`src/rtl/hamming74_decoder.sv`:
```
// Hamming(7,4) stream decoder: two-stage valid/ready pipeline that corrects single-bit errors,
// reports the syndrome and keeps saturating delivered/corrected word counters.
module hamming74_decoder #(
  parameter int CNT_W = 16
) (
  input  logic             clk,
  input  logic             rst_n,
  input  logic             in_valid,
  output logic             in_ready,
  input  logic [6:0]       code_in,
  output logic             out_valid,
  input  logic             out_ready,
  output logic [3:0]       data_out,
  output logic [2:0]       out_syndrome,
  output logic             out_corrected,
  input  logic             cnt_clr,
  output logic [CNT_W-1:0] word_cnt,
  output logic [CNT_W-1:0] corr_cnt
);

  localparam logic [CNT_W-1:0] CNT_MAX = '1;

  logic       s1_valid;
  logic [6:0] s1_code;
  logic [2:0] s1_syn;
  logic [2:0] in_syn;
  logic [6:0] fixed_code;
  logic       ld1;
  logic       ld2;
  logic       out_fire;

  // Syndrome {s4,s2,s1} is the 1-based position of a single flipped bit.
  assign in_syn = {code_in[3] ^ code_in[4] ^ code_in[5] ^ code_in[6],
                   code_in[1] ^ code_in[2] ^ code_in[5] ^ code_in[6],
                   code_in[0] ^ code_in[2] ^ code_in[4] ^ code_in[6]};

  assign ld2      = !out_valid || out_ready;
  assign ld1      = !s1_valid || ld2;
  assign in_ready = ld1;
  assign out_fire = out_valid && out_ready;

  // NOTE: every variable driven here gets a default before the loop, so no latch is inferred.
  always_comb begin
    fixed_code = s1_code;
    for (int i = 0; i < 7; i++) begin
      fixed_code[i] = s1_code[i] ^ (s1_syn == 3'(i + 1));
    end
  end

  // NOTE: sequential state uses non-blocking assignments only; the pipeline registers are few,
  // so the data path is reset along with the valid bits to keep outputs defined.
  always_ff @(posedge clk or negedge rst_n) begin
    if (!rst_n) begin
      s1_valid <= 1'b0;
      s1_code  <= '0;
      s1_syn   <= '0;
    end else if (ld1) begin
      s1_valid <= in_valid;
      if (in_valid) begin
        s1_code <= code_in;
        s1_syn  <= in_syn;
      end
    end
  end

  always_ff @(posedge clk or negedge rst_n) begin
    if (!rst_n) begin
      out_valid     <= 1'b0;
      data_out      <= '0;
      out_syndrome  <= '0;
      out_corrected <= 1'b0;
    end else if (ld2) begin
      out_valid <= s1_valid;
      if (s1_valid) begin
        data_out      <= {fixed_code[6], fixed_code[5], fixed_code[4], fixed_code[2]};
        out_syndrome  <= s1_syn;
        out_corrected <= |s1_syn;
      end
    end
  end

  // Clear takes priority over a same-cycle delivery; both counters stick at all-ones.
  always_ff @(posedge clk or negedge rst_n) begin
    if (!rst_n) begin
      word_cnt <= '0;
      corr_cnt <= '0;
    end else if (cnt_clr) begin
      word_cnt <= '0;
      corr_cnt <= '0;
    end else if (out_fire) begin
      if (word_cnt != CNT_MAX) word_cnt <= word_cnt + CNT_W'(1);
      if (out_corrected && (corr_cnt != CNT_MAX)) corr_cnt <= corr_cnt + CNT_W'(1);
    end
  end

endmodule

```
`config.mk`:
```
export PLATFORM = asap7
export DESIGN_NAME = hamming74_decoder
export DESIGN_NICKNAME = d
export VERILOG_FILES = /design/src/rtl/hamming74_decoder.sv
export SDC_FILE = /design/constraint.sdc
export NUM_CORES = 1
export LEC_CHECK = 0
export ABC_CLOCK_PERIOD_IN_PS = 360
export BUFFER_PORTS_ARGS = -buffer_cell BUFx3_ASAP7_75t_R
export CORE_ASPECT_RATIO = 0.8
export CORE_MARGIN = 2
export CORE_UTILIZATION = 45
export CORNER = TC
export DETAILED_ROUTE_END_ITERATION = 8
export PLACE_DENSITY = 0.76
export SLEW_MARGIN = 20
export SYNTH_ARGS = -nofsm -noshare
export SYNTH_HDL_FRONTEND = slang
export SYNTH_SLANG_ARGS = --single-unit
```
`constraint.sdc`:
```
# times in ps, capacitances in fF
create_clock -name clk -period 360 [get_ports clk]
set_clock_uncertainty 5 [all_clocks]
set_input_delay 72 -clock clk [delete_from_list [all_inputs] [get_ports clk]]
set_output_delay 72 -clock clk [all_outputs]
set_load 0.5 [all_outputs]
```
# [Yosys cells after proc, flatten, opt, wreduce, memory -nomap -nowiden]
# Index checks and enable logic that the tools add are counted.
[totals] romBits=0 regBits=52 latch_bits=0 ram_bits=0 memories=0 in_bits=12
[op_classes] magnitude_cmp=0 eq_ne=6 bitwise=13 reduce_logical=14 add_sub_neg=2 multipliers=0 mux=6 div=0 n_shift=0
[op_table] op="16-bit 2-to-1 mux" count=6
[op_table] op="16-bit by 1-bit adder with 16-bit output (second input constant)" count=2
[op_table] op="16-bit != test (second input constant)" count=2
[op_table] op="1-bit XOR" count=13
[op_table] op="3-bit equality test (second input constant)" count=3
[op_table] op="2-bit AND reduction" count=4
[op_table] op="2-bit nonzero test" count=3
[op_table] op="3-bit by 2-bit equality test with 1-bit output (second input constant)" count=1
[op_table] op="3-bit OR reduction" count=1
[op_table] op="1-bit logical AND" count=2
[op_table] op="1-bit zero test" count=2
[op_table] op="1-bit logical OR" count=2

# [Longest topological paths before layout]
# Gate-level depths: netlist (run 1).
[logic_depth] ltp_word=5 depth_mapped=7 mapped_depth_nobuf=5

# [Worst setup path after synthesis (run 1)]
# OpenSTA, ideal clock, no wires.
[synth_path] kind="reg-to-reg" startpoint="reg corr_cnt[6]" endpoint="reg corr_cnt[7]" period_less_slack_ps=283.1 arrival_ps=251.9 path_stages_with_launch=7 setup_slack_ps=76.9 required_time_ps=328.8 setup_time_ps=26.2 cell_sequence="DFFASRHQNx1 OR4x2 OR4x1 BUFx6f AND3x1 AO21x1 AOI21x1"
[synth_via] elab_chain_cells=4 elab_cells_between_ends=8 classes_between="add/sub: 1; eq/ne: 1; mux: 3; reduce/logical: 3"
[synth_lines] element="start, declared" line_no="18" source="output logic [CNT_W-1:0] corr_cnt"
[synth_lines] element="start signal, assigned" line_no="92" source="if (out_corrected && (corr_cnt != CNT_MAX)) corr_cnt <= corr_cnt + CNT_W'(1);"
[synth_lines] element="16-bit by 1-bit adder with 16-bit output or 16-bit != test (tied branches)" line_no="92"
[synth_lines] element="16-bit 2-to-1 mux or 1-bit logical AND (tied branches)" line_no="92"
[synth_lines] element="16-bit 2-to-1 mux or 2-bit nonzero test (tied branches)"
[synth_lines] element="16-bit 2-to-1 mux or 2-bit AND reduction (tied branches)"
# Several ways; a longest one is shown, not always the timed one. The select of a mux whose other input is x is not followed.
# A chain may end at the register's enable or synchronous reset.

# [Final worst setup path (run 1)]
[layout_path] startpoint="reg corr_cnt[1]" endpoint="reg corr_cnt[4]"
# The elaborated chain is that of the path after synthesis.

==> results of run 1 <==
## per-stage QoR
step / area (um^2) / setup slack (ps) / util [%]
finish: 50.7 / 46.1 / 56.4
global route: 50.7 / 38.7 / 56.4
CTS: 50.7 / 48.2 / 56.4
detailed placement: 49.9 / 46.2 / 55.5
global placement: 49.9 / 51.4 / 55.5
floorplan: 44.3 / 76.9 / -
## cell type report
| cell class | instances | area [um^2] | share of cell area, % |
|---|---|---|---|
| tie | 49 | 2.14 | 4.23 |
| sequential | 49 | 18.6 | 36.6 |
| inverter | 49 | 2.16 | 4.26 |
| timing repair buffer | 57 | 4.99 | 9.83 |
| clock inverter | 1 | 0.0729 | 0.144 |
| multi-input combinational | 186 | 20.2 | 39.9 |
| tap | 62 | 1.81 | 3.57 |
| clock buffer | 7 | 0.758 | 1.50 |
## sequential cells by signal, indices dropped and copies added, names as in the netlist, 3 cells and up
register,count
corr_cnt,16
s1_syn,3
data_out,4
out_syndrome,3
word_cnt,16
s1_code,4
## power groups by stage
stage	Sequential [W]	Clock (W)	Combinational, W
after floorplan	0.000149	0	0.0000753
after global placement	0.000151	0	0.000105
after detailed placement	0.000152	0	0.000106
after CTS	0.000148	0.0000903	0.000106
after global routing	0.000149	0.0000943	0.000111
final	0.000148	0.0000887	0.000105
## worst min-delay path by stage
| stage | slack (ps) | endpoint | startpoint |
|---|---|---|---|
| final | 22 | s1_valid | in_valid |
| after global routing | 20 | out_valid | out_ready |
| after CTS | 20 | out_valid | out_ready |
| after detailed placement | 57 | word_cnt[15] | word_cnt[15] |
| after global placement | 56 | word_cnt[15] | word_cnt[15] |
| after floorplan | 46 | corr_cnt[0] | rst_n |
## per-layer routing
layer | part of all wire, % | global-route usage, % | vias to the layer above | routed length [um]
M1 | - | - | 1120 | -
M2 | 42 | 12.2 | 1612 | 341
M4 | 7.5 | 1.60 | 33 | 61
M5 | 3.9 | 1.74 | 0 | 32
M3 | 47 | 10.0 | 166 | 379
M6 | 0 | 0 | 0 | 0
M7 | 0 | 0 | - | 0
## cell families after synthesis
| logic type | after synthesis | synth area share, % |
|---|---|---|
| compound gates | 55 | 13.2 |
| other cells | 1 | 0.104 |
| flops | 49 | 44.0 |
| simple gates | 108 | 25.6 |
| xor+xnor | 23 | 9.05 |
| buf+inv | 62 | 8.01 |
## critical path, delay by kind of cell, from the launching register on
family          cells  cell delay [ps]
flops               1               75
compound gates      1               11
simple gates        4              205
## cells in the final DEF, fill, tap and decap left out, drive strengths merged
master	Yosys	layout
XOR2	4	4
TIEHI	1	49
AO32	1	1
BUF	13	64
AOI21	5	5
OR4	15	15
OR2	5	5
OAI21	11	11
AND4	12	12
NOR3	4	4
AND3	11	11
AND2	14	14
NOR2	17	17
INV	49	50
NAND3	2	2
NAND2	11	11
AND5	2	2
OA21	9	9
XNOR2	19	19
AOI22	1	1
OR3	12	12
DFFASRHQN	49	49
AO21	26	26
OR5	3	3
OA211	2	2
==> run summary, run 1 <==
The flow ran to the end, and the final reports show no timing, DRC or antenna violations. The switching power of the nets came out at 0.000115 W. The initialized floorplan defines 31 standard-cell rows. The maximum operating frequency came out at 3.19 GHz. The clock latency on the worst-skew pair came out at 58 ps. The max-cap violation count came out at 0.

The final worst-path cycle share is about 87%. The routed via count divided by cell count came out at roughly 6.4. The biggest area contributor in the post-synthesis netlist is DFFASRHQNx1_ASAP7_75t_R. The cell depth of the worst min-delay path came out at 3. The final critical path time including I/O delays and setup came out at 314 ps. The clock transition at the registers of the reported paths came out at 28 ps. The register-to-register path setup slack is 46 ps. The number of filler cells placed in the layout came out at 509. The leakage power total is 38.4 nW. The power density over the cells came out at 6740 mW/mm^2.

The estimated wirelength of the detail-placed design is 639 um. The launching point of the worst reg2reg path is corr_cnt[1]. The effective utilization at floorplan came out at a little under half.

The proportion of total power due to net switching is 33.8%. In the post-synthesis netlist, the biggest area contributors are DFFASRHQNx1_ASAP7_75t_R (44%), AO21x1_ASAP7_75t_R (5.2%), INVx1_ASAP7_75t_R (5.0%). The floorplan step defined a die boundary enclosing 188 um^2. STA classifies the critical path startpoint as a flop. The number of global-route vias before repair came out at 2,717.

The global route total overflow is 0. The first global-routing pass estimated roughly 1.3 mm of wire. The endpoint required time on the critical path came out at 398 ps. The number of hold buffers added after CTS was 0. In the post-synthesis netlist, the cell with the most instances is DFFASRHQNx1_ASAP7_75t_R. The internal cell power is 0.000226 W. The synthesized area is 42.2 um^2. The number of top-level pins is 54. The fraction of registers with async set/reset is 100%. Buffers added to address setup during post-CTS repair amount to 0.

After synthesis, the most frequently instantiated cells are DFFASRHQNx1_ASAP7_75t_R (49), INVx1_ASAP7_75t_R (48), AO21x1_ASAP7_75t_R (25). The number of diodes added for antenna fixing is 0. CTS saw just under 50 sinks.

The via total after detailed routing came out at 2,931. The total routing resource utilization after global routing came out at 5.23%. The count of TritonRoute iterations in the first routing pass came out at 4. The total setup violations reported at the end of the flow came out at 0. STA classifies the critical path endpoint as a flop. The most used flip-flop cell after synthesis is DFFASRHQNx1_ASAP7_75t_R. The critical path's largest stage delay came out at 75 ps. Data arrives at the worst endpoint at about 350 ps. The tightest hold path in the finished design has a slack of 21.6 ps.

The share of post-route cells with drive strength above 1 came out at 29.6%. The wire length per cell came out at roughly 1.8 um. The worst setup path endpoint is corr_cnt[4]. TritonCTS built the clock tree.

The worst setup path category is reg2reg. The total core area came out at 89.9 um^2. The maximum VDD drop is 2.17 mV.

The post-synthesis sequential area ratio is 44.0%. The count of unique library cells instantiated by Yosys is 37. The depth of the worst register-to-register path is 5. Among all stages on the critical path, the largest delay is contributed by DFFASRHQNx1_ASAP7_75t_R. Entering global routing, the biggest net connects 50 pins. Buffers placed on the I/O ports in this run total 53.

Walking the worst path, the cells encountered are OR4x1, OR4x1, AND4x2, OR2x2, AOI21x1. Setup repair after global routing left no endpoint under its margin. The number of buffers inserted during clock tree synthesis is 5. The slew at the pin with the worst max-slew slack came out at 165 ps. Counting along the longest clock path gives a buffer depth of 2.

The final routed wirelength across all metal layers is 815 um. The count of nets left with antenna violations once routing finished came out at 0. In this run, the clock network consumes 26.0% of the power.

The post-placement cell count is around 450. In this design, the critical path's most frequently occurring cell is OR4x1_ASAP7_75t_R. The final number of hold-violating endpoints is 0. The number of nets in the layout is 409. Along the worst path, the maximum fanout reaches 10. The number of H-tree branching levels came out at 2. The number of non-filler instances in the completed layout is between 400 and 500. The initial detailed-routing violation count is around 90.

Each instance of the synthesized netlist takes up on average 0.142 um^2. The share of total power in sequential cells is 43.4%. The share of Yosys cell area claimed by the top area cell type came out at 44.0%.

The total number of yosys warnings is 1. The critical register-to-register path endpoint is corr_cnt[4]. From left edge to right edge, the die measures 14.8 um. The register bit total from synthesis is 49.

The max-slew violation total from the final report is 0. Gates resized during post-CTS repair numbered 0. The layout overhead on the synthesized area is 20.1%. The cell sitting at the root of the clock tree is a BUFx4_ASAP7_75t_R.

The accumulated negative setup slack came out at 0 ps. The worst relative slew slack came out at 48.4%. The instance count of the mapped netlist came out at 298.

The overall power is 0.000342 W. The post-detailed-route DRC marker count came out at 0. Routability-driven placement finished with a final weighted congestion of 0.551. The worst hold path belongs to the class in2reg. The combinational cell fraction of total power is 30.7%.

The die height is about 13 um. The origin of the worst setup path is corr_cnt[1].
(Power assumes the default switching activity.)
==> run 2, diff against run 1 <==
Settings changed: MAX_ROUTING_LAYER set to M5.
==> run 2 against run 1 <==
Against the previous run: sequential share of layout area barely moved; via count rose by 0.14%; power fell by 1.3%; largest power group unchanged; critical path type unchanged; die area did not move; clock-buffer cell count fell by 2.
==> run summary, run 2 (synthesis gave the netlist of run 1 again) <==
The flow ran to the end, and the final reports show no timing, DRC or antenna violations. In this design, the critical path's most frequently occurring cell is OR4x1_ASAP7_75t_R. The signal on the critical path passes through OR4x1, OR4x1, AND4x2, OR2x2, AOI21x1.

The routed via count divided by cell count came out at 6.38 (+0.14%). The cts-stage hold buffer count came to 0 (unchanged). The power density over the cells came out at 6660 mW/mm^2 (-1.1%). The clock latency on the worst-skew pair came to 59 ps (about the same). The die footprint came out at 188 um^2 (unchanged). The die outline width is 14.8 um (unchanged). The initial detailed-routing violation count is 37 (-60%). The total routing resource utilization after global routing is 6.75% (+1.5 points). The share of post-route cells with drive strength above 1 was 29.6% (unchanged). The startpoint type of the worst setup path is a flop. The top cell types in the final layout, fill and taps aside, are BUFx3_ASAP7_75t_R (57), DFFASRHQNx1_ASAP7_75t_R (49), TIEHIx1_ASAP7_75t_R (49). The kind of capture point of the worst setup path is a flop. The internal cell power came out at 0.000218 W (-3.9%).

The endpoint required time on the critical path was 398 ps (about the same). Leaving out fill and tap cells, the most frequent cell in the layout is BUFx3_ASAP7_75t_R. The maximum operating frequency is 3.19 GHz (about the same). The die height is 12.7 um (unchanged).

The number of buffers between clock root and the deepest sink is 2 (unchanged). The overall power came out at 0.000338 W (-1.3%). The number of nets in the layout came out at 409 (unchanged). The share of total power in the clock network came to 25.1% (-0.9 points).

The core utilization of the finished layout was 56.3% (-0.065 points). The final routed wirelength across all metal layers is 805 um (-1.2%). The maximum number of pins on one net before global-route repair is 50 (unchanged). The path class of the tightest hold or removal check is in2reg.

The largest registers in the layout are corr_cnt x16, word_cnt x16. The slew at the pin with the worst max-slew slack is 158 ps (-6.82 ps). The number of diodes added for antenna fixing is 0 (unchanged). The row count came out at 31 (unchanged).

The global-route wire length before repair was 1.32 mm (-1.3%). The effective utilization at floorplan was 46.9% (unchanged). The number of global-route vias before repair came to 2,720 (+0.11%). The arrival time reported for the critical path endpoint came out at 352 ps (about the same). The max-slew violation total from the final report was 0 (unchanged).

The worst hold margin came out at 19.7 ps (-1.93 ps). The quantity of I/O buffers inserted on ports came to 53 (unchanged). The total number of clock tree sinks is 49 (unchanged). The switching power of the nets was 0.000120 W (+4.0%). The number of non-filler instances in the completed layout came to 460 (unchanged). The max-cap violation count came out at 0 (unchanged). The number of cells upsized or downsized after cts is 0 (unchanged). The estimated wirelength of the detail-placed design came out at 639 um (about the same). The maximum net fanout on the critical path is 10 (unchanged).

The maximum VDD drop is 2.23 mV (+2.6%). The worst setup path category is reg2reg. Setup repair after global routing left no endpoint under its margin. The total core area is 89.9 um^2 (unchanged).

The leakage power total came out at 38.3 nW (-0.20%). The tree is rooted in a BUFx4_ASAP7_75t_R. The count of TritonRoute iterations in the first routing pass came out at 2 (-2). The clock tree from TritonCTS is done.

The total setup violations reported at the end of the flow came out at 0 (unchanged). The wire length per cell came to 1.75 um (-1.2%). The share of total power in sequential cells came out at 43.9% (+0.5 points). The number of antenna-violating nets in the routed design came out at 0 (unchanged). The worst relative slew slack is 50.5% (+2.1 points). The final number of hold-violating endpoints came out at 0 (unchanged). The global placement routability congestion came out at 0.608 (+10%). On the critical path, the stage with the largest delay is an instance of DFFASRHQNx1_ASAP7_75t_R. The via total after detailed routing is 2,935 (+0.14%). The setup fix buffers added after clock tree synthesis came to 0 (unchanged). The combinational cell fraction of total power is 31.0% (+0.3 points).

The accumulated negative setup slack is 0 ps (unchanged). The proportion of total power due to net switching is 35.5% (+1.8 points). The critical path's largest stage delay came to 76 ps (about the same). The number of buffers inserted during clock tree synthesis is 5 (unchanged). The clock transition at the registers of the reported paths came out at 30 ps (+3 ps). The post-placement cell count was 452 (unchanged). The number of filler cells placed in the layout is 485 (-4.7%). The number of H-tree branching levels is 2 (unchanged). The final critical path time including I/O delays and setup came to 314 ps (-0.0312 ps).

The layout overhead on the synthesized area came out at 20.0%. The final worst-path cycle share came out at 87.2% (about the same). The number of top-level pins is 54 (unchanged).

The global route total overflow was 0 (unchanged). The post-detailed-route DRC marker count came out at 0 (unchanged).
## run 2: changes by cell type in the layout (fill, tap and decap cells not counted)
cell               before  now
INVx5_ASAP7_75t_R       0    1
BUFx2_ASAP7_75t_R       1    0
BUFx8_ASAP7_75t_R       1    0
INVx4_ASAP7_75t_R       0    1
## run 2: power groups by stage
stage                     sequential (W)  combinational [W]  clock [W]
after floorplan                 0.000149          0.0000753          0
after global placement          0.000151           0.000105          0
after detailed placement        0.000152           0.000106          0
after CTS                       0.000148           0.000106  0.0000863
after global routing            0.000150           0.000111  0.0000903
final                           0.000148           0.000105  0.0000848
## run 2: area by class of cell
class | count | area [um^2] | share of cell area (%)
clock buffers | 5 | 0.510 | 1.01
repair buffers | 57 | 4.99 | 9.84
multi-input cells | 186 | 20.2 | 39.9
tie cells | 49 | 2.14 | 4.23
flip-flops and latches | 49 | 18.6 | 36.7
clock inverters | 3 | 0.262 | 0.518
inverters | 49 | 2.16 | 4.26
well taps | 62 | 1.81 | 3.57
## run 2: layer usage
metal,part of all wire [%],routed length (um),vias to the layer above,GRT usage (%)
M3,47,379,142,9.98
M7,0,0,-,-
M1,-,-,1121,-
M4,9.3,75,34,2.11
M6,0,0,0,-
M5,3.9,31,0,1.72
M2,40,318,1638,11.6
## run 2: worst paths after layout
kind | from | end | slack (ps) | depth (start not counted)
worst max-delay path | corr_cnt[1] | corr_cnt[4] | 46 | 5
worst min-delay path | in_valid | s1_valid | 20 | 3
worst max register to register | corr_cnt[1] | corr_cnt[4] | 46 | 5
worst min register to register | corr_cnt[15] | corr_cnt[15] | 56 | 1
max in group asynchronous | rst_n | out_valid | 285 | 1
min in group asynchronous | rst_n | corr_cnt[10] | 22 | 1
## run 2: worst max-delay path: cells and delay by family, from the launching register on
family,cells,cell delay [ps]
simple gates,4,203
compound gates,1,12
flops,1,76
## run 2: through the flow
step                cell area [um^2]  setup slack [ps]
floorplan                       44.3              76.9
global placement                49.9              51.4
detailed placement              49.9              46.7
CTS                             50.7              49.0
global route                    50.7              36.1
finish                          50.7              46.1
==> run 3, diff against run 2 <==
Settings changed: CORE_ASPECT_RATIO 0.8 to 1.4.
==> run 3 against run 2 <==
Against the previous run: clock power is 20% higher; sequential cell count stayed put; sequential share of layout area is 0.62 points lower; register-to-register slack worse by 2 ps; maximum frequency is 0.49% lower; combinational power hardly changed; power is 5.3% higher; critical endpoint is now word_cnt[7].
==> run summary, run 3 (synthesis gave the netlist of run 1 again) <==
The number of cells upsized or downsized after cts is 0 (unchanged). The row count came to 41 (+32%). The minimum setup slack after placement is 42.1 ps (-4.60 ps). TritonCTS built the clock tree. Walking the worst path, the cells encountered are OR3x1, NOR2x2, AOI22x1, BUFx6f, AND4x1, AO21x1. The estimated wirelength of the detail-placed design is 643 um (+0.61%).

The worst register-to-register path ends at word_cnt[7]. The post-route cell area came out at 51.5 um^2 (+1.7%). The die outline width is 12.2 um (-18%). STA classifies the critical path startpoint as a flop. The worst hold margin is 22.0 ps (+2.27 ps).

The maximum number of pins on one net before global-route repair came out at 50 (unchanged). The total routing resource utilization after global routing is 6.95% (+0.20 points). The count of TritonRoute iterations in the first routing pass came out at 2 (unchanged). The slew at the pin with the worst max-slew slack came out at 162 ps (+3.71 ps). The number of buffers inserted during clock tree synthesis is 5 (unchanged). The global placement routability congestion was 0.591 (-2.9%). The global route total overflow came out at 0 (unchanged). The worst relative slew slack is 49.3% (-1.2 points). The number of H-tree branching levels came out at 2 (unchanged). The global-route wire length before repair came out at 1.34 mm (+1.3%). The maximum net fanout on the critical path came out at 9 (-1). The effective utilization at floorplan is 47.1% (+0.14 points). The die height came out at 15.5 um (+22%). The total number of clock tree sinks is 49 (unchanged).

The number of buffers between clock root and the deepest sink was 2 (unchanged). The slack of the critical path came out at 44.6 ps (-1.54 ps). The leakage power total is 38.9 nW (+1.6%).

The path class of the tightest hold or removal check is in2async. The area after detailed placement came to 50.5 um^2 (+1.3%). The share of post-route cells with drive strength above 1 is 29.6% (unchanged). Setup repair after global routing left no endpoint under its margin. In the layout the commonest cells are BUFx3_ASAP7_75t_R (56), DFFASRHQNx1_ASAP7_75t_R (49), TIEHIx1_ASAP7_75t_R (49). The total length of routed M4 wires is 87 um (+16%). The number of diodes added for antenna fixing was 0 (unchanged). The cts-stage hold buffer count is 0 (unchanged). The register-to-register path setup slack was 45 ps (-2 ps). The final critical path time including I/O delays and setup is 315 ps (+1.54 ps). The number of nets in the layout is 409 (unchanged). The depth of the worst register-to-register path came out at 6 (+1). The post-detailed-route DRC marker count came out at 0 (unchanged). The maximum operating frequency is 3.17 GHz (-0.49%). The number of global-route vias before repair is 2,822 (+3.8%). The launching point of the worst reg2reg path is word_cnt[0].

The wire length on M2 is 282 um (-11%). The kind of capture point of the worst setup path is a flop. The final routed wirelength across all metal layers came out at 808 um (+0.37%). The max-slew violation total from the final report came to 0 (unchanged). The initial detailed-routing violation count came out at 81 (+120%). The setup fix buffers added after clock tree synthesis came to 0 (unchanged). The sequential cell area came to 18.6 um^2 (unchanged).

The power density over the cells came out at 6900 mW/mm^2 (+3.5%). The critical path is of the reg2reg type. The quantity of I/O buffers inserted on ports came out at 53 (unchanged).

The clock latency on the worst-skew pair is 60 ps (about the same). The final worst-path cycle share came out at 87.6% (+0.43 points). The M3 wire length is 411 um (+8.4%). The origin of the worst setup path is word_cnt[0]. The clock transition at the registers of the reported paths came out at 30 ps (about the same).

The largest registers in the layout are corr_cnt x16, word_cnt x16. The wire length per cell is 1.68 um (-3.8%). The die footprint came out at 188 um^2 (+0.33%).

The final number of hold-violating endpoints came out at 0 (unchanged). The number of antenna-violating nets in the routed design is 0 (unchanged). The number of top-level pins came out at 54 (unchanged). The maximum VDD drop is 2.89 mV (+30%). The arrival time reported for the critical path endpoint came to 353 ps (about the same). The via total after detailed routing is 2,918 (-0.58%). The routed via count divided by cell count was 6.08 (-4.7%). The layout overhead on the synthesized area came out at 22.1%. The slowest stage of the critical path belongs to the cell DFFASRHQNx1_ASAP7_75t_R. The total setup violations reported at the end of the flow is 0 (unchanged). The critical path's largest stage delay is 73 ps (-3 ps).

The run finished with clean final reports. The overall power was 0.000355 W (+5.3%). The total core area came to 89.7 um^2 (-0.31%). The combined area of the multi-input logic cells came to 20.2 um^2 (unchanged). The most critical setup path has its endpoint at word_cnt[7]. Clock tree synthesis selected as its root buffer the cell BUFx4_ASAP7_75t_R. The endpoint required time on the critical path was 398 ps (about the same). The library cell used most frequently in the layout, excluding fill and tap cells, is BUFx3_ASAP7_75t_R. The number of filler cells placed in the layout is 494 (+1.9%). The accumulated negative setup slack is 0 ps (unchanged). The max-cap violation count came out at 0 (unchanged).
## run 3: stage by stage
step                instances  util [%]
global placement          472      56.3
CTS                       480      57.5
floorplan                 346         -
finish                    480      57.5
detailed placement        472      56.3
global route              480      57.5
## run 3: worst min-delay path by stage
| stage | start | endpoint | cells after the start |
|---|---|---|---|
| after floorplan | rst_n | corr_cnt[0] | 0 |
| after global placement | corr_cnt[15] | corr_cnt[15] | 1 |
| after detailed placement | corr_cnt[15] | corr_cnt[15] | 1 |
| after CTS | in_valid | s1_valid | 3 |
| after global routing | in_valid | s1_valid | 3 |
| final | rst_n | corr_cnt[0] | 1 |
## run 3: area by class of cell
class                   count  area share, %
tie cells                  49           4.16
repair buffers             57           9.79
multi-input cells         186           39.2
clock buffers               7           1.78
well taps                  82           4.64
flip-flops and latches     49           36.0
inverters                  49           4.19
clock inverters             1          0.170
## run 3: power by group
part	internal, W	total, W	leakage [nW]	switching [W]
clock network	0.0000498	0.000102	1.31	0.0000526
logic	0.0000550	0.000105	29.9	0.0000500
registers	0.000133	0.000148	7.65	0.0000149
## run 3: critical path, delay by kind of cell, from the launching register on
kind	cells	cell delay, ps
and+or+nand+nor	3	109
DFF	1	73
AOI/OAI and AO/OA	2	71
buffers and inverters	1	37
## run 3: routing by layer
layer	vias up	part of all wire [%]	global-route usage (%)
M6	0	0	-
M4	30	11	2.84
M1	1122	-	-
M5	0	3.2	1.70
M2	1616	35	10.5
M7	-	0	-
M3	150	51	11.0
